**src/rtl/riscv_pkg.sv**
```systemverilog
// -----------------------------------------------------------------------------
// riscv_pkg
// Shared constants for the RV64 integer datapath.
//   XLEN       : integer register / datapath width
//   REG_ADDR_W : architectural register index width
//   NREGS      : number of architectural integer registers
//   REG_ZERO   : index of the hard-wired zero register x0
// -----------------------------------------------------------------------------
package riscv_pkg;

    localparam int XLEN       = 64;
    localparam int REG_ADDR_W = 5;
    localparam int NREGS      = 32;
    localparam int REG_ZERO   = 0;

endpackage : riscv_pkg

```
**src/rtl/register_scoreboard.sv**
```systemverilog
// -----------------------------------------------------------------------------
// register_scoreboard
// One pending bit per architectural register. A bit is set when a producer
// for that register issues and cleared when its result is written back.
// The two ready lookups are combinational and include the same-cycle
// writeback bypass term.
//
// Ports:
//   clk, rst_n        clock, asynchronous active-low reset
//   issueEn, issueRd  issuing instruction and its destination
//   wrEn, wrAddr      writeback strobe and destination
//   rs1Addr, rs2Addr  operand indices being looked up
//   rs1Ready, rs2Ready operand value is architecturally current
// -----------------------------------------------------------------------------
module register_scoreboard
    import riscv_pkg::*;
#(
    parameter int NREGS  = riscv_pkg::NREGS,
    parameter int ADDR_W = riscv_pkg::REG_ADDR_W
) (
    input  logic              clk,
    input  logic              rst_n,
    input  logic              issueEn,
    input  logic [ADDR_W-1:0] issueRd,
    input  logic              wrEn,
    input  logic [ADDR_W-1:0] wrAddr,
    input  logic [ADDR_W-1:0] rs1Addr,
    input  logic [ADDR_W-1:0] rs2Addr,
    output logic              rs1Ready,
    output logic              rs2Ready
);

    localparam logic [ADDR_W-1:0] ZERO_IDX = ADDR_W'(REG_ZERO);

    logic [NREGS-1:0] pending;

    logic issue_vld;
    logic wr_vld;

    assign issue_vld = issueEn && (issueRd != ZERO_IDX);
    assign wr_vld    = wrEn    && (wrAddr  != ZERO_IDX);

    // The set is written after the clear so that a register issued and
    // written back in the same cycle stays pending: the new producer is
    // still outstanding.
    always_ff @(posedge clk or negedge rst_n) begin
        if (!rst_n) begin
            pending <= '0;
        end else begin
            if (wr_vld)
                pending[wrAddr] <= 1'b0;
            if (issue_vld)
                pending[issueRd] <= 1'b1;
        end
    end

    // A register is ready if it is x0, has no outstanding producer, or is
    // being written back this very cycle (the data port bypasses it).
    assign rs1Ready = (rs1Addr == ZERO_IDX) || !pending[rs1Addr] ||
                      (wrEn && (wrAddr == rs1Addr));
    assign rs2Ready = (rs2Addr == ZERO_IDX) || !pending[rs2Addr] ||
                      (wrEn && (wrAddr == rs2Addr));

endmodule : register_scoreboard

```
**src/rtl/register_file.sv**
```systemverilog
// -----------------------------------------------------------------------------
// register_file
// RV64 integer register file with write-first read bypass and a pending-write
// scoreboard. Its read ports feed the ALU X and Y operand paths.
//
// Ports:
//   clk, rst_n         clock, asynchronous active-low reset
//   rs1Addr, rs2Addr   read indices
//   rs1Data, rs2Data   combinational read data (x0 reads 0, writeback bypassed)
//   wrEn, wrAddr,
//   wrData             writeback port; writes to x0 are dropped
//   issueEn, issueRd   issuing instruction destination (marks register pending)
//   rs1Ready, rs2Ready operand is architecturally current
//   hazard             at least one operand is not ready
//
// ADDR_W must satisfy 2**ADDR_W == NREGS.
// -----------------------------------------------------------------------------
module register_file
    import riscv_pkg::*;
#(
    parameter int XLEN   = riscv_pkg::XLEN,
    parameter int NREGS  = riscv_pkg::NREGS,
    parameter int ADDR_W = riscv_pkg::REG_ADDR_W
) (
    input  logic              clk,
    input  logic              rst_n,
    input  logic [ADDR_W-1:0] rs1Addr,
    input  logic [ADDR_W-1:0] rs2Addr,
    output logic [XLEN-1:0]   rs1Data,
    output logic [XLEN-1:0]   rs2Data,
    input  logic              wrEn,
    input  logic [ADDR_W-1:0] wrAddr,
    input  logic [XLEN-1:0]   wrData,
    input  logic              issueEn,
    input  logic [ADDR_W-1:0] issueRd,
    output logic              rs1Ready,
    output logic              rs2Ready,
    output logic              hazard
);

    localparam logic [ADDR_W-1:0] ZERO_IDX = ADDR_W'(REG_ZERO);

    logic [XLEN-1:0] regs [NREGS];

    // Writeback. x0 is never written, so it stays at its reset value of 0.
    always_ff @(posedge clk or negedge rst_n) begin
        if (!rst_n) begin
            for (int i = 0; i < NREGS; i++)
                regs[i] <= '0;
        end else if (wrEn && (wrAddr != ZERO_IDX)) begin
            regs[wrAddr] <= wrData;
        end
    end

    // Read ports: x0 masking takes priority over the write-first bypass.
    always_comb begin
        rs1Data = regs[rs1Addr];
        if (rs1Addr == ZERO_IDX)
            rs1Data = '0;
        else if (wrEn && (wrAddr == rs1Addr))
            rs1Data = wrData;
    end

    always_comb begin
        rs2Data = regs[rs2Addr];
        if (rs2Addr == ZERO_IDX)
            rs2Data = '0;
        else if (wrEn && (wrAddr == rs2Addr))
            rs2Data = wrData;
    end

    register_scoreboard #(
        .NREGS  (NREGS),
        .ADDR_W (ADDR_W)
    ) u_scoreboard (
        .clk      (clk),
        .rst_n    (rst_n),
        .issueEn  (issueEn),
        .issueRd  (issueRd),
        .wrEn     (wrEn),
        .wrAddr   (wrAddr),
        .rs1Addr  (rs1Addr),
        .rs2Addr  (rs2Addr),
        .rs1Ready (rs1Ready),
        .rs2Ready (rs2Ready)
    );

    assign hazard = ~(rs1Ready & rs2Ready);

endmodule : register_file

```
**config.mk**
```make
export PLATFORM = asap7
export DESIGN_NAME = register_file
export DESIGN_NICKNAME = d
export VERILOG_FILES = /design/src/rtl/riscv_pkg.sv /design/src/rtl/register_scoreboard.sv /design/src/rtl/register_file.sv
export SDC_FILE = /design/constraint.sdc
export NUM_CORES = 2
export LEC_CHECK = 0
export BUFFER_PORTS_ARGS = -buffer_cell BUFx2_ASAP7_75t_R
export CAP_MARGIN = 0
export CELL_PAD_IN_SITES_DETAIL_PLACEMENT = 0
export CELL_PAD_IN_SITES_GLOBAL_PLACEMENT = 1
export CORE_ASPECT_RATIO = 1.1
export CORE_MARGIN = 1
export CORE_UTILIZATION = 47
export CORNER = TC
export CTS_CLUSTER_DIAMETER = 30
export DETAILED_ROUTE_END_ITERATION = 8
export PLACE_DENSITY = 0.86
export SKIP_LAST_GASP = 1
export SLEW_MARGIN = 15
export SYNTH_ARGS = -nofsm -noshare
export SYNTH_HDL_FRONTEND = slang
export SYNTH_SLANG_ARGS = --single-unit
```
**constraint.sdc**
```tcl
# times in ps, capacitances in fF
create_clock -name clk -period 310 [get_ports clk]
set_input_delay 46.5 -clock clk [delete_from_list [all_inputs] [get_ports clk]]
set_output_delay 46.5 -clock clk [all_outputs]
set_load 0.5 [all_outputs]
```
==> results.yml <==
worst_setup_path:
  ff2ff_path_depth: 5
  worst_ep_required_time_ps: 264
  r2r_start: "regs[659]$_DFFE_PN0P_"
  r2r-end: "regs[659]$_DFFE_PN0P_"
  r2r_slack_ps: 130
  cp-start-kind: "flop"
  worstPathMaxFanout: 2
  arrival_ps: 420
  crit_type: "reg -> out"
  end_kind: "output port"
synth:
  ys_warn_count: 1
  synth.yosys.seq_area_share: 0.4115
  synth.distinct_cells: 44
  avgSynthCellArea_sq_um: 0.1319
  synthCells: 14070
  yosysTopAreaCellShare: 0.4115
  synth_area_sq_um: 1856
  async_flop_share: 1.000
  synth-seq-cells: 2015
  synth_flop_cell: "DFFASRHQNx1"
  synth_area_leaders: "DFFASRHQNx1, AO21x1, NOR2x1"
  yosys.area.top_type: "DFFASRHQNx1"
clock_network:
  clk_transition_reported_paths_ps: 18
  htreeDepth: 3
  cts_max_path_buffers: 4
  cts_root_buffer: "BUFx16f"
  clkLatencyLatePin_ps: 125
  cts_made_buffers: 119
  cts_tree: "built"
  clock-sinks: 2015
outcome:
  violations: "negative setup slack"
  run_status: "complete, but fails checks"
sta:
  fin_crit_ps: 466.5
  max_freq_ghz: 2.143
  hold_ws_ps: 22.85
  hold_viol: 0
  worst_pin_slew_ps: 295.2
  setup_viol: 131
  fin_crit_sh: 1.505
  slew_headroom: 0.07736
  drv_slew: 0
  fin_worst_skew_ps: 0
  fin_ws_ps: -156.5
  rsz0062_at_grt: "true"
flow_run:
  maxCapViolations: 0
pwr:
  power_frac_comb: 0.355
  power.internal_mw: 19.72
  p_leak_nw: 1688
  seqPwrFrac: 0.390
  power_mw: 28.76
  switching_share: 0.3143
  powerDensity_nw_per_um2: 12840
  ir_drop_mv: 12.41
  p_sw_mw: 9.041
  pwr-share-clk: 0.255
detailed_routing:
  vias: 161800
  via_per_inst: 8.639
  drt_wl_total_um: 66110
  ant_nets: 0
  first_pass_iters: 6
  wl_per_cell_um: 3.531
  drtIter0Drc: 5285
  drc: 0
finish:
  fin_nets: 17990
  layout-drive-gt1-share: 0.3372
  fin_cells: 18720
  most-common-layout-cells: "AO21x1, DFFASRHQNx1, TIEHIx1"
  antenna_cells: 0
  mostFrequentLayoutCell: "AO21x1"
  syn_to_final_growth_pct: 20.69
place:
  globalplace.congestion: 0.6490
  place.detailed.hpwl_um: 47060
  placed_cells: 17880
  port_buffers: 218
worst_hold_path:
  min-delay-start: "wrData[47]"
  hold_end: "regs[943]$_DFFE_PN0P_"
  hold_depth: 4
  hp-class: "in -> reg"
floorplanning:
  num_io_pins: 219
  start_util: 0.4725
  design.core.area_sq_um: 3929
  die_y_um: 67.91
  die_width_um: 61.92
  rows: 243
  dieArea_sq_um: 4205
grt:
  grt_start_max_net_pins: 123
  grt_pass1_wl_um: 90880
  grt_pass1_vias: 133700
  grt_usage: 0.1806
  overflow: 0
logic make-up (layout without fill, tap and decap cells):
kind of cell,after synthesis,after routing,share of synthesized area
and+or+nand+nor,4674,4674,0.2218
other,1,2015,0.00002356
xor gates and xnor gates,9,9,0.0007854
buffers and inverters,2354,4262,0.08059
AOI/OAI and AO/OA,5018,5018,0.2853
DFF,2015,2015,0.4115
how the worst max path moves through the flow:
stage / from / depth (start not counted) / slack (ps) / endpoint
5_1_grt: regs[769]$_DFFE_PN0P_ / 7 / -174 / rs2Data[1]
6_report: regs[769]$_DFFE_PN0P_ / 7 / -157 / rs2Data[1]
3_3_place_gp: rs2Addr[0] / 10 / -143 / rs2Data[44]
4_1_cts: regs[1045]$_DFFE_PN0P_ / 7 / -187 / rs1Data[21]
3_5_place_dp: rs2Addr[0] / 10 / -141 / rs2Data[44]
2_1_floorplan: rs2Addr[0] / 8 / -9 / rs2Data[19]
worst max-delay path, stage by stage, from the launching register on:
cell and delay (ps):
DFFASRHQNx1 66, NAND2x1 13, OA211x2 36, OR3x1 29, OA211x2 35, OR4x1 39, AO32x2 48, BUFx3 24
stage by stage:
| stage | utilization | TNS [ps] | setup slack (ps) | cell area [sq um] |
|---|---|---|---|---|
| final | 0.5702 | -17553 | -156.5 | 2240 |
| after detailed placement | 0.5395 | -21250 | -141.2 | 2120 |
| after floorplan | - | -440.0 | -9.225 | 1958 |
| after CTS | 0.5669 | -20607 | -186.9 | 2227 |
| after global placement | 0.5395 | -20271 | -143.0 | 2120 |
| after global routing | 0.5702 | -19287 | -173.7 | 2240 |
Yosys cell counts, types with 122 or more instances:
library cell	n
OA21x2	279
OR2x2	192
AO221x1	122
BUFx2	1291
OR3x1	294
NOR2x1	1942
OR4x1	123
DFFASRHQNx1	2015
OA211x2	1384
AO21x1	2660
BUFx3	131
AND2x2	670
NAND2x1	1274
INVx1	896
AND3x1	139
sequential cells by signal (all words and copies together), names as in the netlist:
| name | flops |
|---|---|
| regs | 1984 |
| u_scoreboard.pending | 31 |
area by class of cell:
cell class	count	area, sq um
Clock buffer	176	60.39
Multi-Input combinational cell	9701	943.7
Sequential cell	2015	763.8
Timing Repair inverter	1	0.08748
Tap cell	731	21.32
Fill cell	20090	1689
Tie cell	2015	88.14
Clock inverter	37	3.135
Inverter	900	40.40
Timing Repair Buffer	3148	319.3
power by group through the flow:
stage                     clock, mW  sequential [mW]  combinational, mW
final                          7.33             11.2               10.2
after global routing           7.50             11.3               10.6
after CTS                      7.27             11.2               9.94
after detailed placement          0             11.4               9.45
after global placement            0             11.3               9.35
after floorplan                   0             11.3               6.90
layer usage:
metal	up-vias	share of wire	wire (um)	GRT usage
M5	62	0.039	2590	0.04341
M3	17570	0.48	31820	0.3670
M1	53750	-	-	-
M4	1580	0.21	13940	0.07633
M6	8	0.00086	57	0.0001752
M2	88800	0.27	17690	0.4010
M7	-	0.00014	9	0
repair_timing:
item / in CTS / in global routing
endpoints found under the hold margin: 3242 / 0
setup buffers: 208 / 91
hold buffers: 323 / 0
setup endpoints to repair: 131 / 131
resized for setup: 151 / 68
cloned: 0 / 10
pin swaps: 615 / 288
(Power assumes the default switching activity.)
